The PDK used here is ASAP7 with modified .lib files: the timing, capacitance and power values were changed, while the .lef, .gds and wire RC files are unchanged. All results below are for the modified .lib, and differ from what the original PDK gives.

## src/rtl/parity_seq_ctrl_pkg.sv

```systemverilog
// Shared definitions for the nibble parity sequencing controller:
// FSM state encoding and default sizing.
package parity_pkg;

   typedef enum logic [1:0] {
      ST_IDLE  = 2'd0,
      ST_ACCUM = 2'd1,
      ST_HOLD  = 2'd2
   } state_t;

   localparam int DEF_MAX_NIBBLES = 8;
   localparam int DEF_CNT_W       = 4;

   // Smallest counter width able to hold max_beats without wrapping.
   function automatic int min_cnt_w(input int max_beats);
      int w;
      w = 1;
      while ((2 ** w) <= max_beats) w++;
      return w;
   endfunction

endpackage

```

## src/rtl/parity_seq_ctrl_xor_chain.sv

```systemverilog
// Four-input prefix XOR chain; every tap is exposed so the same cell can
// serve partial-width parity users as well as the full-nibble parity.
module nibble_xor_chain (
   input  logic a,
   input  logic b,
   input  logic c,
   input  logic d,
   output logic p1,
   output logic p2,
   output logic p3
);

   assign p1 = a ^ b;
   assign p2 = p1 ^ c;
   assign p3 = p2 ^ d;

endmodule

```

## src/rtl/parity_seq_ctrl.sv

```systemverilog
// Packet parity sequencer: folds a valid/ready stream of nibbles into one
// parity/count/overflow result per packet, presented on a valid/ready output.
module parity_seq_ctrl
   import parity_pkg::*;
#(
   parameter int MAX_NIBBLES = DEF_MAX_NIBBLES,
   parameter int CNT_W       = DEF_CNT_W
) (
   input  logic             clk,
   input  logic             rst,
   input  logic             odd_mode,
   input  logic             in_valid,
   output logic             in_ready,
   input  logic [3:0]       in_data,
   input  logic             in_last,
   output logic             out_valid,
   input  logic             out_ready,
   output logic             out_parity,
   output logic [CNT_W-1:0] out_count,
   output logic             out_overflow,
   output logic             busy
);

   localparam logic [CNT_W-1:0] MAX_CNT = CNT_W'(MAX_NIBBLES);
   localparam logic [CNT_W-1:0] CNT_ONE = CNT_W'(1);

   state_t           state_q, state_nxt;
   logic             acc_q, acc_nxt;
   logic             mode_q, mode_nxt;
   logic [CNT_W-1:0] cnt_q, cnt_nxt;
   logic             ovf_q, ovf_nxt;

   logic nib_par;
   logic tap_p1, tap_p2;
   logic unused_taps;
   logic accepting;
   logic beat;
   logic holding;

   nibble_xor_chain u_xor_chain (
      .a  (in_data[0]),
      .b  (in_data[1]),
      .c  (in_data[2]),
      .d  (in_data[3]),
      .p1 (tap_p1),
      .p2 (tap_p2),
      .p3 (nib_par)
   );

   // Only the final tap matters here; the partial taps are left for other users.
   assign unused_taps = tap_p1 ^ tap_p2;

   assign accepting = (state_q == ST_IDLE) || (state_q == ST_ACCUM);
   assign holding   = (state_q == ST_HOLD);

   // in_ready is gated by rst directly so nothing is offered while reset is held.
   assign in_ready  = accepting && !rst;
   assign beat      = in_valid && in_ready;

   always_ff @(posedge clk or posedge rst) begin
      if (rst) begin
         state_q <= ST_IDLE;
         acc_q   <= 1'b0;
         mode_q  <= 1'b0;
         cnt_q   <= '0;
         ovf_q   <= 1'b0;
      end else begin
         state_q <= state_nxt;
         acc_q   <= acc_nxt;
         mode_q  <= mode_nxt;
         cnt_q   <= cnt_nxt;
         ovf_q   <= ovf_nxt;
      end
   end

   always_comb begin
      state_nxt = state_q;
      acc_nxt   = acc_q;
      mode_nxt  = mode_q;
      cnt_nxt   = cnt_q;
      ovf_nxt   = ovf_q;
      unique case (state_q)
         ST_IDLE: begin
            if (beat) begin
               acc_nxt   = nib_par;
               mode_nxt  = odd_mode;
               cnt_nxt   = CNT_ONE;
               ovf_nxt   = 1'b0;
               state_nxt = in_last ? ST_HOLD : ST_ACCUM;
            end
         end
         ST_ACCUM: begin
            if (beat) begin
               acc_nxt = acc_q ^ nib_par;
               // Count saturates; parity keeps folding past the limit.
               if (cnt_q < MAX_CNT) begin
                  cnt_nxt = cnt_q + CNT_ONE;
               end else begin
                  ovf_nxt = 1'b1;
               end
               if (in_last) begin
                  state_nxt = ST_HOLD;
               end
            end
         end
         ST_HOLD: begin
            if (out_ready) begin
               state_nxt = ST_IDLE;
            end
         end
         default: begin
            state_nxt = ST_IDLE;
         end
      endcase
   end

   // Result fields read as zero whenever no result is being offered.
   assign out_valid    = holding;
   assign out_parity   = holding ? (acc_q ^ mode_q) : 1'b0;
   assign out_count    = holding ? cnt_q : '0;
   assign out_overflow = holding ? ovf_q : 1'b0;
   assign busy         = (state_q == ST_ACCUM) || holding;

endmodule

```

## config.mk

```make
export PLATFORM = asap7
export DESIGN_NAME = parity_seq_ctrl
export DESIGN_NICKNAME = d
export VERILOG_FILES = /design/src/rtl/parity_seq_ctrl_pkg.sv /design/src/rtl/parity_seq_ctrl_xor_chain.sv /design/src/rtl/parity_seq_ctrl.sv
export SDC_FILE = /design/constraint.sdc
export NUM_CORES = 1
export LEC_CHECK = 0
export ABC_AREA = 1
export BC_NLDM_LIB_FILES = /design/modified/asap7sc7p5t_AO_RVT_FF_nldm_211120.lib /design/modified/asap7sc7p5t_INVBUF_RVT_FF_nldm_220122.lib /design/modified/asap7sc7p5t_OA_RVT_FF_nldm_211120.lib /design/modified/asap7sc7p5t_SIMPLE_RVT_FF_nldm_211120.lib /design/modified/asap7sc7p5t_SEQ_RVT_FF_nldm_220123.lib
export BUFFER_PORTS_ARGS = -buffer_cell BUFx2_ASAP7_75t_R
export CORE_MARGIN = 2
export CORE_UTILIZATION = 35
export CORNER = BC
export DETAILED_ROUTE_END_ITERATION = 8
export HOLD_SLACK_MARGIN = 15.0
export PLACE_DENSITY = 0.67
export SYNTH_ARGS = -nofsm -noshare
export SYNTH_HDL_FRONTEND = slang
export SYNTH_SLANG_ARGS = --single-unit
```

## constraint.sdc

```tcl
# times in ps, capacitances in fF
create_clock -name clk -period 130 [get_ports clk]
set_clock_uncertainty 20 [all_clocks]
set_input_delay 0 -clock clk [delete_from_list [all_inputs] [get_ports clk]]
set_output_delay 0 -clock clk [all_outputs]
set_load 1 [all_outputs]
```

## asap7_excerpts/config.mk

```make
# Excerpt of asap7/config.mk
# A value set with ?= is a default, which the design's own settings replace.
export DONT_USE_CELLS          = *x1p*_ASAP7* *xp*_ASAP7*
export DONT_USE_CELLS          += SDF* ICG*
export MIN_ROUTING_LAYER       ?= M2
export MIN_CLK_ROUTING_LAYER   ?= M4
export MAX_ROUTING_LAYER       ?= M7
```

## asap7_excerpts/tech.lef

```lef
# Excerpt of asap7/lef/asap7_tech_1x_201209.lef
LAYER M1
  TYPE ROUTING ;
  DIRECTION VERTICAL ;
  PITCH 0.036 ;
  WIDTH 0.018 ;
END M1
LAYER M2
  TYPE ROUTING ;
  DIRECTION HORIZONTAL ;
  WIDTH 0.018 ;
  PITCH 0.045 0.036 ;
END M2
LAYER M3
  TYPE ROUTING ;
  DIRECTION VERTICAL ;
  PITCH 0.036 ;
  WIDTH 0.018 ;
END M3
LAYER M4
  TYPE ROUTING ;
  DIRECTION HORIZONTAL ;
  PITCH 0.048 ;
  WIDTH 0.024 ;
END M4
LAYER M5
  TYPE ROUTING ;
  DIRECTION VERTICAL ;
  PITCH 0.048 ;
  WIDTH 0.024 ;
END M5
LAYER M6
  TYPE ROUTING ;
  DIRECTION HORIZONTAL ;
  PITCH 0.064 ;
  WIDTH 0.032 ;
END M6
LAYER M7
  TYPE ROUTING ;
  DIRECTION VERTICAL ;
  PITCH 0.064 ;
  WIDTH 0.032 ;
  TYPE ROUTING ;
  DIRECTION VERTICAL ;
END M7
# Excerpt of asap7/lef/asap7sc7p5t_28_R_1x_220121a.lef
SITE asap7sc7p5t
  CLASS CORE ;
  SIZE 0.054 BY 0.270 ;
END asap7sc7p5t
```

## asap7_excerpts/setRC.tcl

```tcl
# Excerpt of asap7/setRC.tcl
# kohm/um and fF/um, for estimates until the routed wires are extracted.
set_layer_rc -layer M2 -resistance 4.62311E-02 -capacitance 1.84542E-01
set_layer_rc -layer M3 -resistance 3.63251E-02 -capacitance 1.53955E-01
set_layer_rc -layer M4 -resistance 2.03083E-02 -capacitance 1.89434E-01
set_layer_rc -layer M5 -resistance 1.93005E-02 -capacitance 1.71593E-01
set_layer_rc -layer M6 -resistance 1.18619E-02 -capacitance 1.76146E-01
set_layer_rc -layer M7 -resistance 1.25311E-02 -capacitance 1.47030E-01
set_wire_rc -signal -resistance 3.23151E-02 -capacitance 1.73323E-01
set_wire_rc -clock -resistance 5.13971E-02 -capacitance 1.44549E-01
```

## asap7_excerpts/modified/cells.lib

```liberty
/* modified .lib (not the original values) */
/* An excerpt, not the whole library; the values are the modified ones that the flow read. It holds,
   for a selection of cell families, the type with the most total area after synthesis (run 1). Some
   cells of the worst setup path after layout (run 1) are included. Some of that path's arcs have
   their delay table, with only the index points near the path's slews and loads. Further tables are
   examples, with their first few index points only. Units and nominal conditions, the same in each
   file, are given once. Everything else is left out. */
/* /design/modified/asap7sc7p5t_AO_RVT_FF_nldm_211120.lib (modified) */
library (asap7sc7p5t_AO_RVT_FF_nldm_211120) {
  delay_model : table_lookup;
  capacitive_load_unit (1,ff);
  leakage_power_unit : "1pW";
  time_unit : "1ps";
  voltage_unit : "1V";
  nom_voltage : 0.77;
  lu_table_template (delay_template_7x7_x1) {
    variable_1 : input_net_transition;
    variable_2 : total_output_net_capacitance;
  }
  cell (AO21x1_ASAP7_75t_R) {
    area : 0.08748;
    leakage_power () {
      value : 51.6695;
    }
    pin (Y) {
      direction : output;
      function : "(A1 * A2) + (B)";
      timing () {
        related_pin : "A1";
        timing_sense : positive_unate;
        timing_type : combinational;
        cell_rise (delay_template_7x7_x1) {
          index_1 ("5, 10");
          index_2 ("0.72, 1.44, 2.88");
          values ( \
            "9.59829, 11.369, 14.5405", \
            "10.2817, 12.0553, 15.2226" \
          );
        }
      }
    }
    pin (A1) {
      direction : input;
      capacitance : 0.551807;
      rise_capacitance : 0.551807;
      fall_capacitance : 0.544321;
    }
    pin (A2) {
      direction : input;
      capacitance : 0.564414;
      rise_capacitance : 0.564414;
      fall_capacitance : 0.564261;
    }
    pin (B) {
      direction : input;
      capacitance : 0.564672;
      rise_capacitance : 0.557868;
      fall_capacitance : 0.564672;
    }
  }
}
/* /design/modified/asap7sc7p5t_INVBUF_RVT_FF_nldm_220122.lib (modified) */
library (asap7sc7p5t_INVBUF_RVT_FF_nldm_211120) {
  lu_table_template (delay_template_7x7_x1) {
    variable_1 : input_net_transition;
    variable_2 : total_output_net_capacitance;
  }
  power_lut_template (power_template_7x7_x1) {
    variable_1 : input_transition_time;
    variable_2 : total_output_net_capacitance;
  }
  cell (BUFx2_ASAP7_75t_R) {
    area : 0.0729;
    pin (Y) {
      direction : output;
      function : "A";
      timing () {
        related_pin : "A";
        timing_sense : positive_unate;
        timing_type : combinational;
        cell_fall (delay_template_7x7_x1) {
          index_1 ("5, 10");
          index_2 ("1.44, 2.88, 5.76");
          values ( \
            "9.10867, 10.6117, 13.2063", \
            "10.2224, 11.7267, 14.3013" \
          );
        }
      }
    }
    pin (A) {
      direction : input;
      capacitance : 0.507797;
      rise_capacitance : 0.507797;
      fall_capacitance : 0.507501;
    }
  }
  cell (INVx1_ASAP7_75t_R) {
    area : 0.04374;
    leakage_power () {
      value : 27.7238;
    }
    pin (Y) {
      direction : output;
      function : "!A";
      internal_power () {
        related_pin : "A";
        rise_power (power_template_7x7_x1) {
          index_1 ("5, 10");
          index_2 ("0.72, 1.44");
          values ( \
            "0.0796181, 0.0819993", \
            "0.0766586, 0.0780917" \
          );
        }
      }
    }
    pin (A) {
      direction : input;
      capacitance : 0.608507;
      rise_capacitance : 0.608473;
      fall_capacitance : 0.608507;
    }
  }
  cell (INVx4_ASAP7_75t_R) {
    area : 0.08748;
    pin (Y) {
      direction : output;
      function : "!A";
      timing () {
        related_pin : "A";
        timing_sense : negative_unate;
        timing_type : combinational;
        cell_rise (delay_template_7x7_x1) {
          index_1 ("5, 10, 20");
          index_2 ("5.76, 11.52, 23.04");
          values ( \
            "4.0193, 6.27902, 10.732", \
            "5.02398, 7.29785, 11.7569", \
            "6.58834, 9.26573, 13.7649" \
          );
        }
      }
    }
    pin (A) {
      direction : input;
      capacitance : 2.30804;
      rise_capacitance : 2.30804;
      fall_capacitance : 2.30475;
    }
  }
}
/* /design/modified/asap7sc7p5t_OA_RVT_FF_nldm_211120.lib (modified) */
library (asap7sc7p5t_OA_RVT_FF_nldm_211120) {
  lu_table_template (delay_template_7x7_x1) {
    variable_1 : input_net_transition;
    variable_2 : total_output_net_capacitance;
  }
  cell (OAI21x1_ASAP7_75t_R) {
    area : 0.11664;
    leakage_power () {
      value : 45.7873;
    }
    pin (Y) {
      direction : output;
      function : "(!A1 * !A2) + (!B)";
      timing () {
        related_pin : "A2";
        timing_sense : negative_unate;
        timing_type : combinational;
        cell_fall (delay_template_7x7_x1) {
          index_1 ("5, 10");
          index_2 ("0.72, 1.44, 2.88, 5.76");
          values ( \
            "3.43879, 4.27016, 5.89999, 9.12296", \
            "3.94234, 4.82881, 6.46727, 9.70435" \
          );
        }
      }
    }
    pin (A1) {
      direction : input;
      capacitance : 0.954192;
      rise_capacitance : 0.954192;
      fall_capacitance : 0.943188;
    }
    pin (A2) {
      direction : input;
      capacitance : 0.830768;
      rise_capacitance : 0.82976;
      fall_capacitance : 0.830768;
    }
    pin (B) {
      direction : input;
      capacitance : 1.06175;
      rise_capacitance : 1.06127;
      fall_capacitance : 1.06175;
    }
  }
}
/* /design/modified/asap7sc7p5t_SIMPLE_RVT_FF_nldm_211120.lib (modified) */
library (asap7sc7p5t_SIMPLE_RVT_FF_nldm_250407) {
  lu_table_template (delay_template_7x7) {
    variable_1 : input_net_transition;
    variable_2 : total_output_net_capacitance;
  }
  power_lut_template (power_template_7x7) {
    variable_1 : input_transition_time;
    variable_2 : total_output_net_capacitance;
  }
  cell (AND2x2_ASAP7_75t_R) {
    area : 0.08748;
    cell_leakage_power : 61.231;
    leakage_power () {
      value : 61.231;
    }
    pin (Y) {
      direction : output;
      function : "(A * B)";
      timing () {
        related_pin : "A";
        timing_sense : positive_unate;
        timing_type : combinational;
        cell_rise (delay_template_7x7) {
          index_1 ("5, 10");
          index_2 ("1.44, 2.88, 5.76");
          values ( \
            "9.08908, 10.6454, 13.3301", \
            "9.69575, 11.2506, 13.9317" \
          );
        }
      }
    }
    pin (A) {
      direction : input;
      capacitance : 0.401524;
      rise_capacitance : 0.401524;
      fall_capacitance : 0.393508;
    }
    pin (B) {
      direction : input;
      capacitance : 0.409678;
      rise_capacitance : 0.409059;
      fall_capacitance : 0.409678;
    }
  }
  cell (NAND2x1_ASAP7_75t_R) {
    area : 0.08748;
    cell_leakage_power : 50.3857;
    leakage_power () {
      value : 50.3857;
    }
    pin (Y) {
      direction : output;
      function : "(!A) + (!B)";
      timing () {
        related_pin : "A";
        timing_sense : negative_unate;
        timing_type : combinational;
        cell_rise (delay_template_7x7) {
          index_1 ("5, 10");
          index_2 ("0.72, 1.44");
          values ( \
            "7.21209, 9.0742", \
            "8.7364, 10.6096" \
          );
        }
      }
    }
    pin (A) {
      direction : input;
      capacitance : 0.776866;
      rise_capacitance : 0.776866;
      fall_capacitance : 0.752623;
    }
    pin (B) {
      direction : input;
      capacitance : 0.777996;
      rise_capacitance : 0.776837;
      fall_capacitance : 0.777996;
    }
  }
  cell (NOR2x1_ASAP7_75t_R) {
    area : 0.08748;
    cell_leakage_power : 36.6983;
    leakage_power () {
      value : 36.6983;
    }
    pin (Y) {
      direction : output;
      function : "(!A * !B)";
      timing () {
        related_pin : "A";
        timing_sense : negative_unate;
        timing_type : combinational;
        cell_fall (delay_template_7x7) {
          index_1 ("5, 10");
          index_2 ("0.72, 1.44, 2.88");
          values ( \
            "4.24959, 5.33806, 7.43858", \
            "5.1695, 6.26873, 8.38177" \
          );
        }
      }
      timing () {
        related_pin : "B";
        timing_sense : negative_unate;
        timing_type : combinational;
        cell_rise (delay_template_7x7) {
          index_1 ("5, 10");
          index_2 ("0.72, 1.44");
          values ( \
            "3.64355, 4.84058", \
            "4.48396, 5.75236" \
          );
        }
      }
      internal_power () {
        related_pin : "B";
        rise_power (power_template_7x7) {
          index_1 ("5, 10");
          index_2 ("0.72, 1.44, 2.88");
          values ( \
            "0.36715, 0.375634, 0.382459", \
            "0.357716, 0.364752, 0.374025" \
          );
        }
      }
    }
    pin (A) {
      direction : input;
      capacitance : 0.882446;
      rise_capacitance : 0.852728;
      fall_capacitance : 0.882446;
    }
    pin (B) {
      direction : input;
      capacitance : 0.894394;
      rise_capacitance : 0.894394;
      fall_capacitance : 0.892806;
    }
  }
  cell (TIEHIx1_ASAP7_75t_R) {
    area : 0.04374;
    cell_leakage_power : 0.717822;
    leakage_power () {
      value : 0.717822;
    }
    pin (H) {
      direction : output;
      function : "1";
    }
  }
}
/* /design/modified/asap7sc7p5t_SEQ_RVT_FF_nldm_220123.lib (modified) */
library (asap7sc7p5t_SEQ_RVT_FF_nldm_220123) {
  lu_table_template (delay_template_7x7) {
    variable_1 : input_net_transition;
    variable_2 : total_output_net_capacitance;
  }
  power_lut_template (passive_power_template_7x1) {
    variable_1 : input_transition_time;
  }
  cell (DFFASRHQNx1_ASAP7_75t_R) {
    area : 0.37908;
    leakage_power () {
      value : 99.1489;
    }
    pin (QN) {
      direction : output;
      function : "IQN";
      timing () {
        related_pin : "CLK";
        timing_sense : non_unate;
        timing_type : rising_edge;
        cell_fall (delay_template_7x7) {
          index_1 ("5, 10");
          index_2 ("2.88, 5.76");
          values ( \
            "28.9891, 34.9617", \
            "29.9426, 35.9134" \
          );
        }
      }
    }
    pin (CLK) {
      direction : input;
      capacitance : 0.49812;
      rise_capacitance : 0.49812;
      fall_capacitance : 0.497928;
      internal_power () {
        when : "(!D * !RESETN * !SETN * !QN)";
        rise_power (passive_power_template_7x1) {
          index_1 ("5, 10, 20");
          values ( \
            "0.244185, 0.240652, 0.23723" \
          );
        }
      }
    }
    pin (D) {
      direction : input;
      capacitance : 0.617195;
      rise_capacitance : 0.617195;
      fall_capacitance : 0.614306;
    }
    pin (RESETN) {
      direction : input;
      capacitance : 0.79488;
      rise_capacitance : 0.79488;
      fall_capacitance : 0.7923;
    }
    pin (SETN) {
      direction : input;
      capacitance : 1.15282;
      rise_capacitance : 1.15049;
      fall_capacitance : 1.15282;
    }
    ff (IQN,IQNN) {
      clear : "!SETN";
      clocked_on : "CLK";
      next_state : "!D";
      preset : "!RESETN";
    }
  }
}
```

# results with the modified .lib
=== Word-level counts from Yosys, hierarchy flattened ===
Cells that the tools add are included.
W data, S select, Z words.

* Output and inout port bits: 9
* Register bits: 9
* Word-level logic and storage cells: 52
* Input port bits: 10

* Order comparisons: 1
* Mux-type cells: 20
* Equal/unequal tests: 8
* Bitwise logic cells: 5
* Reduce and logical (&&, ||, !) cells: 12
* Add/sub/neg operators: 1

{| class="wikitable"
|+ Operator list
! kind !! count
|-
| $mux W4 || 4
|-
| $reduce_and A4 Y1 || 3
|-
| $mux W2 || 5
|-
| $ne A2 B2 Y1 const B || 5
|-
| $pmux W4 S2 || 1
|-
| $mux W1 || 7
|-
| $pmux W2 S3 || 1
|-
| $xor A1 B1 Y1 || 5
|-
| $add A4 B1 Y4 const B || 1
|-
| $lt A4 B4 Y1 const B || 1
|-
| $pmux W1 S2 || 2
|-
| $reduce_and A3 Y1 || 1
|-
| $eq A2 B1 Y1 const B || 1
|-
| $eq A2 B2 Y1 const B || 1
|-
| $logic_and A1 B1 Y1 || 2
|-
| $logic_not A2 Y1 || 1
|-
| $logic_or A1 B1 Y1 || 2
|-
| $ne A2 B1 Y1 const B || 1
|-
| $reduce_and A2 Y1 || 1
|-
| $reduce_bool A2 Y1 || 1
|-
| $logic_not A1 Y1 || 1
|}

=== Depth between registers and ports, before layout ===
Gate-level depths: netlist (run 1).

* Depth in word-level cells: 6
* Depth in mapped cells: 9
* Gate-level depth less buffers: 9

=== Modules after synthesis ===
From an unflattened synthesis (run 1), not the netlist that was laid out.

* Cell total of the unflattened synthesis: 103
* Area total of the unflattened synthesis: 12.028 um2

{| class="wikitable"
|+ By module, submodules not included
! module !! seq. area each (um2) !! cells an instance !! instances !! area an instance (um2)
|-
| parity_seq_ctrl || 3.412 || 86 || 1 || 10.396
|-
| nibble_xor_chain || 0.000 || 17 || 1 || 1.633
|}

=== Worst setup path before layout (run 1) ===
OpenSTA, ideal clock, no wires.

* Path type: reg-to-reg
* From: register state_q[1]
* To: register cnt_q[2]
* Data arrival time: 72.8 ps
* Cell stages (with the launch flop): 7
* Period minus slack after synthesis: 102.0 ps
* Path buffers: 0
* Setup time: 9.2 ps
* Required time: 100.8 ps
* Path slack: 28.0 ps
* Path through: DFFASRHQNx1 -> INVx4 -> NOR2x2 -> NAND2x2 -> NOR2x2 -> OA21x2 -> OAI22x1

* Longest elaborated chain between the ends: 6
* Elaborated cells between the ends (all ways): 11
* Those cells by class: eq/ne: 4; mux: 1; reduce/logical: 6

{| class="wikitable"
|+ Ends and longest elaborated chain
! item !! RTL line !! RTL
|-
| from (decl) || parity_seq_ctrl.sv:27 || <nowiki>state_t state_q, state_nxt;</nowiki>
|-
| from (signal assigned) || parity_seq_ctrl.sv:68 || <nowiki>state_q <= state_nxt;</nowiki>
|-
| $eq A2 B1 Y1 / $logic_not A2 Y1 (equally long branches) || parity_seq_ctrl.sv:53 || <nowiki>assign accepting = (state_q == ST_IDLE) || (state_q == ST_ACCUM);</nowiki>
|-
| $logic_or A1 B1 Y1 (*) || parity_seq_ctrl.sv:53 ||
|-
| $logic_and A1 B1 Y1 (*) || parity_seq_ctrl.sv:57 || <nowiki>assign in_ready = accepting && !rst;</nowiki>
|-
| net in_ready || parity_seq_ctrl.sv:13 || <nowiki>output logic in_ready,</nowiki>
|-
| $logic_and A1 B1 Y1 (*) || parity_seq_ctrl.sv:58 || <nowiki>assign beat = in_valid && in_ready;</nowiki>
|-
| $ne A2 B2 Y1 (no source line) || -- ||
|-
| $reduce_and A4 Y1 (no source line) (*) || -- ||
|-
| to (signal assigned) || parity_seq_ctrl.sv:71 || <nowiki>cnt_q <= cnt_nxt;</nowiki>
|-
| to (decl) || parity_seq_ctrl.sv:30 || <nowiki>logic [CNT_W-1:0] cnt_q, cnt_nxt;</nowiki>
|}

Mark *: on every way through the listed nets, which the timed path passes. The rest lies on a longest branch.
A chain may end at the register's enable or synchronous reset.

=== Final worst setup path (run 1) ===
* From: register state_q[1]
* To: register acc_q

* Longest elaborated chain between the ends: 6
* Elaborated cells between the ends (all ways): 10
* Those cells by class: eq/ne: 3; mux: 1; reduce/logical: 6

{| class="wikitable"
|+ Ends and longest elaborated chain
! item !! RTL line !! RTL
|-
| $eq A2 B1 Y1 / $logic_not A2 Y1 (equally long branches) || parity_seq_ctrl.sv:53, parity_seq_ctrl.sv:82 ||
|-
| $logic_or A1 B1 Y1 || parity_seq_ctrl.sv:53 ||
|-
| $logic_and A1 B1 Y1 || parity_seq_ctrl.sv:57 ||
|-
| $logic_and A1 B1 Y1 || parity_seq_ctrl.sv:58 ||
|-
| $ne A2 B2 Y1 (no source line) || -- ||
|-
| $reduce_and A3 Y1 (no source line) || -- ||
|-
| to (signal assigned) || parity_seq_ctrl.sv:69 || <nowiki>acc_q <= acc_nxt;</nowiki>
|-
| to (decl) || parity_seq_ctrl.sv:28 || <nowiki>logic acc_q, acc_nxt;</nowiki>
|}

Parallel ways exist; a longest one is shown, timed or not.

=== Use of the excerpt's cells after synthesis (run 1) ===
{| class="wikitable"
|+ Instances and area
! cell type !! count !! total area (um2)
|-
| DFFASRHQNx1 || 9 || 3.412
|-
| NOR2x1 || 17 || 1.487
|-
| INVx1 || 17 || 0.744
|-
| OAI21x1 || 6 || 0.700
|-
| NAND2x1 || 5 || 0.437
|-
| AO21x1 || 4 || 0.350
|-
| AND2x2 || 2 || 0.175
|-
| INVx4 || 1 || 0.087
|-
| TIEHIx1 || 1 || 0.044
|-
| types not in the excerpt (9) || 19 || 2.187
|-
| all cells || 81 || 9.623
|}

=== Worst setup path after layout (run 1), arc by arc ===
Extracted parasitics: loads include the wires, and delays are computed at the effective capacitance, not at the whole load.

* Path type: reg-to-reg
* Clock arrival at the launching flip-flop: 19.0 ps

{| class="wikitable"
|+ Arc by arc
! cell type !! arc !! transitions !! wire delay to the input (ps) !! input slew (ps) !! fanout !! output load (fF) !! arc delay (ps) !! arrival at the output (ps)
|-
| DFFASRHQNx1 || CLK->QN || rise->fall || 0.0 || 9.7 || 2 || 3.34 || 30.7 || 49.7
|-
| INVx4 || A->Y || fall->rise || 0.4 || 18.7 || 5 || 7.29 || 6.7 || 56.8
|-
| NOR2x1 || B->Y || rise->fall || 0.9 || 9.9 || 3 || 2.37 || 6.9 || 64.5
|-
| INVx1 || A->Y || fall->rise || 0.1 || 12.1 || 3 || 2.30 || 6.7 || 71.3
|-
| OAI21x1 || A2->Y || rise->fall || 0.2 || 9.8 || 2 || 1.66 || 5.0 || 76.6
|-
| INVx1 || A->Y || fall->rise || 0.1 || 7.2 || 1 || 0.93 || 3.7 || 80.4
|-
| NOR2x1 || A->Y || rise->fall || 0.1 || 4.6 || 1 || 1.24 || 4.9 || 85.4
|-
| NOR2x1 || B->Y || fall->rise || 0.1 || 6.3 || 1 || 0.62 || 3.7 || 89.2
|-
| BUFx2 || A->Y || rise->rise || 0.1 || 4.5 || 1 || 0.90 || 8.0 || 97.3
|-
| NOR2x1 || A->Y || rise->fall || 0.1 || 4.1 || 1 || 0.56 || 3.8 || 101.2
|-
| BUFx2 || A->Y || fall->fall || 0.0 || 4.2 || 1 || 0.95 || 8.4 || 109.6
|-
| OAI21x1 || A2->Y || fall->rise || 0.1 || 3.9 || 1 || 1.02 || 4.5 || 114.2
|}

* Data arrival time: 114.3 ps
* Required time: 120.1 ps
* Path slack: 5.8 ps

# results with the modified .lib
==> impl_metrics.xml, run 1 <==
<?xml version="1.0" encoding="UTF-8"?>
<metrics>
  <group name="pwr">
    <metric name="power_frac_clock" unit="">0.190</metric>
    <metric name="power.static_leakage" unit="µW">0.006393</metric>
    <metric name="total_switching_power" unit="µW">164.6</metric>
    <metric name="internal-power" unit="µW">219.4</metric>
    <metric name="sw_frac_of_total" unit="">0.4287</metric>
    <metric name="sequentialPowerShare" unit="">0.323</metric>
    <metric name="comb_power_share" unit="">0.487</metric>
    <metric name="power.density_cell_area" unit="nW/µm²">22950</metric>
    <metric name="power.ir.vdd_worst" unit="mV">8.988</metric>
  </group>
  <group name="cts">
    <metric name="cts.clk_slew.worst_paths" unit="ps">10</metric>
    <metric name="cts-root-to-sink-buffers" unit="">2</metric>
    <metric name="cts_root_buf" unit="">BUFx2</metric>
    <metric name="cts-buffers-inserted" unit="">3</metric>
    <metric name="clk-insertion-delay-late" unit="ps">19</metric>
    <metric name="clock_sink_count" unit="">9</metric>
    <metric name="postCtsResizedCells" unit="">0</metric>
    <metric name="cts.htree.levels" unit="">1</metric>
    <metric name="tritoncts" unit="">done</metric>
  </group>
  <group name="synthesis">
    <metric name="synth.distinct_cells" unit="">18</metric>
    <metric name="synth_warn" unit="">1</metric>
    <metric name="synth-simple-area-share" unit="">0.3455</metric>
    <metric name="synth-seq-area-share" unit="">0.3545</metric>
    <metric name="ys_ff_latch" unit="">9</metric>
    <metric name="synth_compound_gate_area_share" unit="">0.1909</metric>
    <metric name="synth_largest_type_area_fraction" unit="">0.3545</metric>
    <metric name="synth_fa_ha_area_frac" unit="">0</metric>
    <metric name="synth_ff_type" unit="">DFFASRHQNx1</metric>
    <metric name="synth_area_leaders" unit="">DFFASRHQNx1 (35%), NOR2x1 (15%), INVx1 (7.7%)</metric>
    <metric name="post-synth-top-area-cell" unit="">DFFASRHQNx1</metric>
    <metric name="synth_comb_area_leader" unit="">simple AND/OR/NAND/NOR gates</metric>
    <metric name="synth_async_sr_flop_share" unit="">1.000</metric>
    <metric name="synth-xor-area-share" unit="">0</metric>
    <metric name="synth.cells.most_frequent" unit="">INVx1 (17), NOR2x1 (17), DFFASRHQNx1 (9), OAI21x1 (6), NAND2x1 (5)</metric>
    <metric name="syn_avg_cell_area" unit="µm²">0.1188</metric>
    <metric name="syn_inst" unit="">81</metric>
    <metric name="synth.cell_area" unit="µm²">9.623</metric>
  </group>
  <group name="detailed_routing">
    <metric name="first_pass_iters" unit="">2</metric>
    <metric name="drcViolationCount" unit="">0</metric>
    <metric name="post_drt_via_cell_ratio" unit="">4.793</metric>
    <metric name="average_wire_per_standard_cell" unit="µm">1.310</metric>
    <metric name="vias" unit="">973</metric>
    <metric name="drtAntennaViolNets" unit="">0</metric>
    <metric name="finalWirelength" unit="µm">266</metric>
    <metric name="dr.first_iter.drc_count" unit="">2</metric>
  </group>
  <group name="global_route">
    <metric name="global_route.usage.total" unit="">0.04061</metric>
    <metric name="number_of_global_route_vias_before_repair" unit="">990</metric>
    <metric name="maximum_number_of_pins_on_one_net_before_global_route_repair" unit="">10</metric>
    <metric name="leftover_overflow_at_the_end_of_global_routing" unit="">0</metric>
    <metric name="grt_pass1_wl" unit="µm">455</metric>
  </group>
  <group name="finish">
    <metric name="post_route_cells_drive_above_1_share" unit="">0.5569</metric>
    <metric name="layout.cells.non_filler" unit="">203</metric>
    <metric name="final_nets" unit="">178</metric>
    <metric name="postLayoutCellArea" unit="µm²">16.74</metric>
    <metric name="nFillCells" unit="">140</metric>
    <metric name="n_antenna_cell" unit="">0</metric>
    <metric name="layout.area.seq" unit="µm²">3.412</metric>
    <metric name="final_core_utilization" unit="">0.6644</metric>
    <metric name="synthToLayoutAreaGrowth" unit="%">73.94</metric>
    <metric name="multiInputGateArea" unit="µm²">5.161</metric>
  </group>
  <group name="status">
    <metric name="outcome" unit="">finished, final reports clean</metric>
  </group>
  <group name="floorplanning">
    <metric name="die_span_x" unit="µm">9.243</metric>
    <metric name="top_level_ports" unit="">19</metric>
    <metric name="rows" unit="">18</metric>
    <metric name="die_ht" unit="µm">9.243</metric>
    <metric name="core_area" unit="µm²">25.19</metric>
    <metric name="initial_utilization" unit="">0.3820</metric>
    <metric name="fp.dieArea" unit="µm²">85.43</metric>
  </group>
  <group name="setup_path">
    <metric name="critical-path-top-cell-by-count" unit="">NOR2x1</metric>
    <metric name="worstPathRequired" unit="ps">120</metric>
    <metric name="end_kind" unit="">register</metric>
    <metric name="arrival" unit="ps">114</metric>
    <metric name="worstSetupPathType" unit="">register to register</metric>
    <metric name="buffers_inverters_on_critical_path" unit="">5</metric>
    <metric name="critPathLaunchType" unit="">register</metric>
    <metric name="crit_slowest_cell" unit="">DFFASRHQNx1</metric>
    <metric name="highest_net_fanout_along_the_worst_path" unit="">5</metric>
    <metric name="cpPeakStageDelay" unit="ps">31</metric>
    <metric name="crit_path_cell_trace" unit="">INVx4 &gt; NOR2x1 &gt; INVx1 &gt; OAI21x1 &gt; INVx1 &gt; NOR2x1 &gt; NOR2x1 &gt; BUFx2 &gt; NOR2x1 &gt; BUFx2 &gt; OAI21x1</metric>
    <metric name="timing.critical_path.max_delay_family" unit="">buffers and inverters</metric>
  </group>
  <group name="sta">
    <metric name="max_freq" unit="GHz">8.050</metric>
    <metric name="rsz_0062_raised_after_global_routing" unit="">no</metric>
    <metric name="holdWs" unit="ps">15.59</metric>
    <metric name="setup_viol_count_final" unit="">0</metric>
    <metric name="fin_crit_share" unit="">0.9555</metric>
    <metric name="hold_viol" unit="">0</metric>
    <metric name="final.min_clock_period" unit="ps">124.2</metric>
    <metric name="tightest_pin_transition" unit="ps">26.24</metric>
    <metric name="setup-tns-final" unit="ps">0</metric>
    <metric name="max_slew_violation_count" unit="">0</metric>
    <metric name="timing.max_slew.rel_slack" unit="">0.9180</metric>
  </group>
  <group name="placement">
    <metric name="numPlacedInstances" unit="">143</metric>
    <metric name="final_weighted_congestion_in_routability_driven_placement" unit="">0.4805</metric>
    <metric name="placement.cell_area" unit="µm²">12.33</metric>
    <metric name="dp.final_hpwl" unit="µm">163.2</metric>
    <metric name="port_buffers" unit="">18</metric>
  </group>
  <group name="run">
    <metric name="cap_viol_max_count" unit="">0</metric>
  </group>
  <group name="min_path">
    <metric name="timing.hold.worst.class" unit="">register to register</metric>
  </group>
</metrics>
-- path summary, 6_finish.rpt --
kind	slack [ps]	start	end	depth (start not counted)
setup / recovery	6	state_q[1]	acc_q	11
hold reg to reg	16	cnt_q[0]	cnt_q[0]	2
max in group asynchronous	58	rst	cnt_q[2]	9
hold / removal	16	cnt_q[0]	cnt_q[0]	2
min in group asynchronous	21	rst	mode_q	9
setup reg to reg	6	state_q[1]	acc_q	11
-- metrics by stage --
stage | worst slack [ps] | power, µW
floorplan | 28.02 | 223.6
global placement | 23.43 | 250.2
detailed placement | 22.50 | 252.5
CTS | 3.774 | 379.3
global route | 2.576 | 400.8
finish | 5.781 | 384.1
-- sequential cells by signal, indices dropped and copies added (netlist names) --
register,flops
cnt_q,4
state_q,2
acc_q,1
mode_q,1
ovf_q,1
-- kinds of logic (layout without fill, tap and decap cells) --
logic type,count (synthesis),count (layout)
flops,9,9
other cells,1,9
buf+inv,21,99
simple gates,33,33
compound gates,17,17
-- timing repair --
item                                   CTS  global route
setup buffers                            0             2
hold buffers                            54             0
setup endpoints to repair                0             1
endpoints found under the hold margin   19             0
-- power groups by stage --
stage | combinational, µW | sequential (µW) | clock [µW]
floorplan | 99.1 | 125 | 0
global placement | 122 | 128 | 0
detailed placement | 124 | 129 | 0
CTS | 182 | 124 | 73.0
global route | 198 | 126 | 76.1
finish | 187 | 124 | 73.1
-- placed cells by master, fill, tap and decap left out --
cell type	netlist	routed
OAI22x1	1	1
AND3x1	2	2
AND2x2	2	2
NOR2x1	17	17
INVx1	17	17
INVx2	3	3
NOR3x1	2	2
OAI21x1	6	6
TIEHIx1	1	9
AOI21x1	1	1
INVx4	1	1
NAND2x1	5	5
BUFx3	0	2
BUFx2	0	76
DFFASRHQNx1	9	9
OA21x2	4	4
NOR2x2	3	3
AO21x1	4	4
NAND2x2	2	2
AO32x1	1	1
-- layer usage --
layer,up-vias,global-route usage,part of all wire,wire [µm]
M1,407,-,-,-
M2,505,0.07330,0.33,87
M3,49,0.09248,0.55,147
M4,12,0.01117,0.075,20
M5,0,0.01791,0.038,10
M6,0,0,0,0
M7,-,0,0,0
-- cell type report --
class / instances / area share
clock buffers: 4 / 0.01742
inverters: 21 / 0.06010
multi-input cells: 50 / 0.3084
flip-flops and latches: 9 / 0.2038
well taps: 36 / 0.06272
tie cells: 9 / 0.02352
repair buffers: 74 / 0.3240
-- tightest hold or removal path, stage by stage, from the launching register on --
cell	delay, ps
DFFASRHQNx1	28
BUFx2	11
OAI21x1	3
Power figures use the tool's default switching activity.
==> inputs of run 2 (changes only) <==
Settings changed: CORE_MARGIN 2 to 1, CORE_UTILIZATION 35 to 42, PLACE_DENSITY 0.67 to 0.75.
# results with the modified .lib
==> run 2 against run 1 <==
  * The run now ends with negative setup slack unresolved
  * Critical path depth rose by 1
  * Cell count down 2.5%
  * Sequential power is essentially flat
  * Wire length fell by 2.6%
  * Sequential share of layout area up 0.38 points
  * Worst hold slack gained 0.27 ps
  * Design area is 1.8% lower
==> impl_metrics.xml, run 2 (same netlist as run 1, synthesis figures left out) <==
<?xml version="1.0" encoding="UTF-8"?>
<metrics>
  <group name="placement">
    <metric name="dpl_worst_slack" unit="ps">23.57</metric>
    <metric name="numPlacedInstances" unit="">141</metric>
    <metric name="port_buffers" unit="">18</metric>
    <metric name="final_weighted_congestion_in_routability_driven_placement" unit="">0.4896</metric>
    <metric name="dp.final_hpwl" unit="µm">140.5</metric>
  </group>
  <group name="finish">
    <metric name="nFillCells" unit="">125</metric>
    <metric name="final_nets" unit="">175</metric>
    <metric name="final_cell_mix" unit="">BUFx2 (75), NOR2x1 (17), INVx1 (17)</metric>
    <metric name="synthToLayoutAreaGrowth" unit="%">70.75</metric>
    <metric name="layout.cells.non_filler" unit="">198</metric>
    <metric name="largest_register_ffs" unit="">4</metric>
    <metric name="n_antenna_cell" unit="">0</metric>
    <metric name="largest-register" unit="">cnt_q</metric>
    <metric name="largestRegisters" unit="">cnt_q: 4 flops, state_q: 2 flops</metric>
    <metric name="final_common_cell" unit="">BUFx2</metric>
    <metric name="post_route_cells_drive_above_1_share" unit="">0.5488</metric>
  </group>
  <group name="detailed_routing">
    <metric name="drcViolationCount" unit="">0</metric>
    <metric name="post_drt_via_cell_ratio" unit="">4.672</metric>
    <metric name="finalWirelength" unit="µm">259</metric>
    <metric name="vias" unit="">925</metric>
    <metric name="dr.first_iter.drc_count" unit="">8</metric>
    <metric name="average_wire_per_standard_cell" unit="µm">1.308</metric>
    <metric name="drtAntennaViolNets" unit="">0</metric>
    <metric name="first_pass_iters" unit="">2</metric>
  </group>
  <group name="cts">
    <metric name="cts-root-to-sink-buffers" unit="">2</metric>
    <metric name="clk-insertion-delay-late" unit="ps">19</metric>
    <metric name="cts-buffers-inserted" unit="">3</metric>
    <metric name="cts_root_buf" unit="">BUFx2</metric>
    <metric name="cts.clk_slew.worst_paths" unit="ps">9</metric>
    <metric name="tritoncts" unit="">done</metric>
    <metric name="post-cts-setup-buffer-count" unit="">0</metric>
    <metric name="cts.htree.levels" unit="">1</metric>
    <metric name="clock_sink_count" unit="">9</metric>
  </group>
  <group name="sta">
    <metric name="hold_viol" unit="">0</metric>
    <metric name="rsz_0062_raised_after_global_routing" unit="">yes</metric>
    <metric name="fin_crit_share" unit="">1.005</metric>
    <metric name="holdWs" unit="ps">15.86</metric>
    <metric name="tightest_pin_transition" unit="ps">28.05</metric>
    <metric name="setup_viol_count_final" unit="">1</metric>
    <metric name="timing.max_slew.rel_slack" unit="">0.9124</metric>
    <metric name="setup_ws" unit="ps">-0.5965</metric>
    <metric name="max_slew_violation_count" unit="">0</metric>
    <metric name="max_freq" unit="GHz">7.657</metric>
    <metric name="final.min_clock_period" unit="ps">130.6</metric>
  </group>
  <group name="floorplanning">
    <metric name="core_area" unit="µm²">21.81</metric>
    <metric name="top_level_ports" unit="">19</metric>
    <metric name="die_ht" unit="µm">6.786</metric>
    <metric name="initial_utilization" unit="">0.4412</metric>
    <metric name="die_span_x" unit="µm">6.786</metric>
    <metric name="fp.dieArea" unit="µm²">46.05</metric>
    <metric name="rows" unit="">17</metric>
  </group>
  <group name="setup_path">
    <metric name="end_kind" unit="">register</metric>
    <metric name="critical-path-top-cell-by-count" unit="">NOR2x1</metric>
    <metric name="worstPathRequired" unit="ps">120</metric>
    <metric name="highest_net_fanout_along_the_worst_path" unit="">5</metric>
    <metric name="crit_slowest_cell" unit="">DFFASRHQNx1</metric>
    <metric name="worst-r2r-setup-slack" unit="ps">-0.6</metric>
    <metric name="cpPeakStageDelay" unit="ps">31</metric>
    <metric name="worstSetupPathType" unit="">register to register</metric>
    <metric name="arrival" unit="ps">121</metric>
    <metric name="critPathLaunchType" unit="">register</metric>
    <metric name="crit_path_cell_trace" unit="">INVx4 &gt; NOR2x1 &gt; INVx1 &gt; OAI21x1 &gt; INVx1 &gt; NOR2x1 &gt; NOR2x1 &gt; BUFx2 &gt; NOR2x1 &gt; BUFx2 &gt; OAI21x1 &gt; BUFx2</metric>
  </group>
  <group name="min_path">
    <metric name="timing.hold.worst.class" unit="">register to register</metric>
  </group>
  <group name="global_route">
    <metric name="leftover_overflow_at_the_end_of_global_routing" unit="">0</metric>
    <metric name="maximum_number_of_pins_on_one_net_before_global_route_repair" unit="">10</metric>
    <metric name="global_route.usage.total" unit="">0.07952</metric>
    <metric name="number_of_global_route_vias_before_repair" unit="">993</metric>
    <metric name="grt_pass1_wl" unit="µm">428</metric>
  </group>
  <group name="status">
    <metric name="outcome" unit="">complete, but fails checks</metric>
    <metric name="failed_checks" unit="">negative setup slack</metric>
  </group>
  <group name="pwr">
    <metric name="power.static_leakage" unit="µW">0.006147</metric>
    <metric name="power.density_cell_area" unit="nW/µm²">23310</metric>
    <metric name="power.ir.vdd_worst" unit="mV">8.731</metric>
  </group>
  <group name="run">
    <metric name="cap_viol_max_count" unit="">0</metric>
  </group>
</metrics>
==> run 2: worst paths after layout <==
path | start | to | depth (start not counted)
min reg2reg | ovf_q | ovf_q | 3
max in group asynchronous | rst | cnt_q[1] | 9
max reg2reg | state_q[1] | acc_q | 12
min in group asynchronous | rst | mode_q | 9
min | ovf_q | ovf_q | 3
max | state_q[1] | acc_q | 12
==> run 2: layer usage <==
layer  wire length, µm  vias to the layer above  global-route usage
M7                   0                        -                   0
M5                  13                        0             0.03941
M1                   -                      401                   -
M2                  78                      463              0.1361
M3                 148                       47              0.1898
M6                   0                        0                   0
M4                  18                       14             0.01636
==> run 2: power breakdown <==
part | switching [µW] | internal, µW | leakage [µW]
sequential | 31.1 | 92.8 | 0.000520
clock | 37.6 | 35.3 | 0.000144
combinational | 96.0 | 90.2 | 0.00548
==> run 2: timing repair <==
item,in CTS,in global routing
setup endpoints to repair,0,1
hold buffers,53,0
resized for setup,0,0
endpoints found under the hold margin,19,0
==> run 2: through the flow <==
stage | total power [µW] | setup TNS, ps | util | instance area, µm²
floorplan | 223.6 | 0 | - | 9.973
detailed placement | 250.7 | 0 | 0.5628 | 12.28
global route | 399.0 | -3.485 | 0.7533 | 16.43
CTS | 378.1 | 0 | 0.7533 | 16.43
finish | 383.0 | -0.5965 | 0.7533 | 16.43
global placement | 248.6 | 0 | 0.5628 | 12.28
==> run 2: cell type report <==
cell class / instances / area, µm² / share of cell area
tap: 34 / 0.9914 / 0.06034
inverter: 21 / 1.006 / 0.06122
tie: 9 / 0.3937 / 0.02396
clock buffer: 4 / 0.2916 / 0.01775
timing repair buffer: 71 / 5.176 / 0.3150
sequential: 9 / 3.412 / 0.2076
multi-input combinational: 50 / 5.161 / 0.3141
==> run 2: critical path: cells and delay by family (launching register included) <==
kind | cells | cell delay [ps]
buffers and inverters | 6 | 42
DFF | 1 | 31
and+or+nand+nor | 4 | 19
AOI/OAI and AO/OA | 2 | 9
==> inputs of run 3 (changes only) <==
Settings changed: ABC_AREA 1 to not set, PLACE_DENSITY 0.75 to 0.77.
# results with the modified .lib
==> run 3 against run 2 <==
  * The flow now finishes without violations
  * Worst hold slack about the same
  * Wire length decreased by 17%
  * Sequential power decreased by 17%
  * Clock power decreased by 4.0%
  * Critical path type unchanged
  * Largest cell class unchanged
  * Largest power group unchanged
==> impl_metrics.xml, run 3 <==
<?xml version="1.0" encoding="UTF-8"?>
<metrics>
  <group name="synthesis">
    <metric name="syn_inst" unit="">63</metric>
    <metric name="synth_area_leaders" unit="">DFFASRHQNx1 (41%), AND3x1 (6.3%), OAI21x1 (5.6%)</metric>
    <metric name="synth.distinct_cells" unit="">24</metric>
    <metric name="synth_ff_type" unit="">DFFASRHQNx1</metric>
    <metric name="synth.cells.most_frequent" unit="">DFFASRHQNx1 (9), INVx1 (9), AND3x1 (6), NAND2x1 (5)</metric>
    <metric name="synth_warn" unit="">1</metric>
    <metric name="synth.cell_area" unit="µm²">8.369</metric>
    <metric name="synth_largest_type_area_fraction" unit="">0.4077</metric>
    <metric name="synth_async_sr_flop_share" unit="">1.000</metric>
    <metric name="ys_ff_latch" unit="">9</metric>
    <metric name="post-synth-top-area-cell" unit="">DFFASRHQNx1</metric>
    <metric name="syn_avg_cell_area" unit="µm²">0.1328</metric>
    <metric name="synth-seq-area-share" unit="">0.4077</metric>
  </group>
  <group name="sta">
    <metric name="setup_ws" unit="ps">7.540</metric>
    <metric name="tightest_pin_transition" unit="ps">25.32</metric>
    <metric name="setup_viol_count_final" unit="">0</metric>
    <metric name="rsz_0062_raised_after_global_routing" unit="">no</metric>
    <metric name="hold_viol" unit="">0</metric>
    <metric name="fin_crit_share" unit="">0.9420</metric>
    <metric name="setup-tns-final" unit="ps">0</metric>
    <metric name="max_slew_violation_count" unit="">0</metric>
    <metric name="final.min_clock_period" unit="ps">122.5</metric>
    <metric name="max_freq" unit="GHz">8.166</metric>
    <metric name="timing.max_slew.rel_slack" unit="">0.9209</metric>
  </group>
  <group name="finish">
    <metric name="final_nets" unit="">151</metric>
    <metric name="post_route_cells_drive_above_1_share" unit="">0.6071</metric>
    <metric name="largest-register" unit="">cnt_q</metric>
    <metric name="largest_register_ffs" unit="">4</metric>
    <metric name="final_common_cell" unit="">BUFx2</metric>
    <metric name="n_antenna_cell" unit="">0</metric>
    <metric name="largestRegisters" unit="">cnt_q: 4 flops, state_q: 2 flops</metric>
    <metric name="synthToLayoutAreaGrowth" unit="%">76.13</metric>
    <metric name="final_cell_mix" unit="">BUFx2 (67), INVx1 (9), DFFASRHQNx1 (9), TIEHIx1 (9), AND3x1 (6)</metric>
  </group>
  <group name="cts">
    <metric name="cts.clk_slew.worst_paths" unit="ps">9</metric>
    <metric name="cts_root_buf" unit="">BUFx2</metric>
    <metric name="tritoncts" unit="">done</metric>
    <metric name="cts-root-to-sink-buffers" unit="">2</metric>
    <metric name="cts.htree.levels" unit="">1</metric>
    <metric name="clk-insertion-delay-late" unit="ps">19</metric>
    <metric name="cts-buffers-inserted" unit="">3</metric>
    <metric name="clock_sink_count" unit="">9</metric>
    <metric name="postCtsResizedCells" unit="">0</metric>
  </group>
  <group name="detailed_routing">
    <metric name="m3RoutedLength" unit="µm">113</metric>
    <metric name="first_pass_iters" unit="">4</metric>
    <metric name="average_wire_per_standard_cell" unit="µm">1.250</metric>
    <metric name="detailroute.wirelength.m4" unit="µm">18</metric>
    <metric name="finalWirelength" unit="µm">215</metric>
    <metric name="wl_m2" unit="µm">70</metric>
    <metric name="post_drt_via_cell_ratio" unit="">5.233</metric>
    <metric name="vias" unit="">900</metric>
    <metric name="drtAntennaViolNets" unit="">0</metric>
    <metric name="dr.first_iter.drc_count" unit="">9</metric>
    <metric name="drcViolationCount" unit="">0</metric>
  </group>
  <group name="setup_path">
    <metric name="r2r_start" unit="">state_q[1]</metric>
    <metric name="highest_net_fanout_along_the_worst_path" unit="">7</metric>
    <metric name="worst-r2r-setup-slack" unit="ps">8</metric>
    <metric name="arrival" unit="ps">118</metric>
    <metric name="critPathLaunchType" unit="">register</metric>
    <metric name="regToRegEndpoint" unit="">cnt_q[2]</metric>
    <metric name="worstSetupPathType" unit="">register to register</metric>
    <metric name="end_kind" unit="">register</metric>
    <metric name="rr_worst_depth" unit="">6</metric>
    <metric name="worstPathRequired" unit="ps">125</metric>
  </group>
  <group name="pwr">
    <metric name="sequentialPowerShare" unit="">0.298</metric>
    <metric name="power_frac_clock" unit="">0.202</metric>
    <metric name="power.static_leakage" unit="µW">0.005825</metric>
    <metric name="total_switching_power" unit="µW">129.2</metric>
    <metric name="sw_frac_of_total" unit="">0.3737</metric>
    <metric name="power.ir.vdd_worst" unit="mV">7.352</metric>
    <metric name="internal-power" unit="µW">216.5</metric>
    <metric name="comb_power_share" unit="">0.499</metric>
    <metric name="power.density_cell_area" unit="nW/µm²">23460</metric>
  </group>
  <group name="min_path">
    <metric name="whs_path_depth" unit="">2</metric>
    <metric name="holdCritStartpoint" unit="">cnt_q[0]</metric>
    <metric name="timing.hold.worst.class" unit="">register to register</metric>
    <metric name="whs_endpoint" unit="">cnt_q[0]</metric>
  </group>
  <group name="floorplanning">
    <metric name="die_ht" unit="µm">6.463</metric>
    <metric name="initial_utilization" unit="">0.4375</metric>
    <metric name="die_span_x" unit="µm">6.463</metric>
    <metric name="top_level_ports" unit="">19</metric>
    <metric name="core_area" unit="µm²">19.13</metric>
    <metric name="rows" unit="">16</metric>
    <metric name="fp.dieArea" unit="µm²">41.77</metric>
  </group>
  <group name="global_route">
    <metric name="globalRoutem2Util" unit="">0.1413</metric>
    <metric name="global_route.usage.total" unit="">0.07092</metric>
    <metric name="globalRoute.busiestLayer" unit="">M3</metric>
    <metric name="grt.m3_usage" unit="">0.1547</metric>
    <metric name="grt_pass1_wl" unit="µm">383</metric>
    <metric name="number_of_global_route_vias_before_repair" unit="">900</metric>
    <metric name="leftover_overflow_at_the_end_of_global_routing" unit="">0</metric>
    <metric name="maximum_number_of_pins_on_one_net_before_global_route_repair" unit="">10</metric>
    <metric name="use_m4" unit="">0.01400</metric>
  </group>
  <group name="placement">
    <metric name="dpl_worst_slack" unit="ps">10.78</metric>
    <metric name="port_buffers" unit="">18</metric>
    <metric name="dp.final_hpwl" unit="µm">132.9</metric>
    <metric name="final_weighted_congestion_in_routability_driven_placement" unit="">0.4999</metric>
  </group>
  <group name="run">
    <metric name="cap_viol_max_count" unit="">0</metric>
  </group>
  <group name="status">
    <metric name="outcome" unit="">finished, final reports clean</metric>
  </group>
</metrics>
==> run 3: changes by cell type after synthesis, sizes merged, moves of 3 or more <==
cell / change
AND3: +4
NOR2: -19
BUF: +3
INV: -11
OA211: +3
==> run 3: final cells by class <==
class                           count  area [µm²]
Fill cell                          96       4.389
Multi-Input combinational cell     40       4.214
Tap cell                           32      0.9331
Sequential cell                     9       3.412
Tie cell                            9      0.3937
Clock buffer                        4      0.2916
Timing Repair Buffer               68       5.030
Inverter                           10      0.4666
==> run 3: worst max path at each step <==
stage	start	to	slack (ps)	depth (start not counted)
after global placement	state_q[1]	cnt_q[2]	13	5
after global routing	state_q[1]	cnt_q[2]	7	6
after floorplan	state_q[1]	cnt_q[3]	11	4
after detailed placement	state_q[1]	cnt_q[2]	11	5
after CTS	state_q[1]	cnt_q[2]	2	6
final	state_q[1]	cnt_q[2]	8	6
==> run 3: kinds of logic after synthesis <==
kind of cell	after synthesis	synth area share
AO/OA/AOI/OAI	16	0.2091
AND/OR/NAND/NOR	20	0.2160
buffers and inverters	13	0.08362
flip-flops	9	0.4077
other	1	0.005226
XOR/XNOR	4	0.07840
==> run 3: power groups by stage <==
stage          registers (µW)  logic, µW  clock network (µW)
2_1_floorplan             104       93.6                   0
3_3_place_gp              107        115                   0
3_5_place_dp              107        116                   0
4_1_cts                   103        168                71.5
5_1_grt                   105        181                75.8
6_report                  103        173                70.0
==> run 3: routing by layer <==
layer,part of all wire,vias up
M7,0,-
M6,0,0
M5,0.060,0
M4,0.084,16
M3,0.53,54
M2,0.33,476
M1,-,354
==> run 3: worst max-delay path, stage by stage (launching register included) <==
cell and delay [ps]:
DFFASRHQNx1 28, INVx3 5, OR3x2 18, BUFx2 9
BUFx3 10, AO21x1 12, AO32x1 16
==> run 3: what timing repair did <==
action	CTS	global route
endpoints found under the setup margin	0	4
setup buffers	0	1
hold endpoints to repair	18	0
hold buffers	45	0
==> run 3: through the flow <==
| stage | power (µW) | util | cells | hold WS (ps) | area (µm²) |
|---|---|---|---|---|---|
| global placement | 222.8 | 0.5793 | 122 | -15.68 | 11.08 |
| finish | 345.8 | 0.7706 | 172 | 15.90 | 14.74 |
| global route | 361.5 | 0.7706 | 172 | 17.25 | 14.74 |
| CTS | 342.6 | 0.7660 | 171 | 15.35 | 14.65 |
| detailed placement | 223.3 | 0.5793 | 122 | -15.65 | 11.08 |
| floorplan | 197.4 | - | 71 | -23.36 | 8.719 |
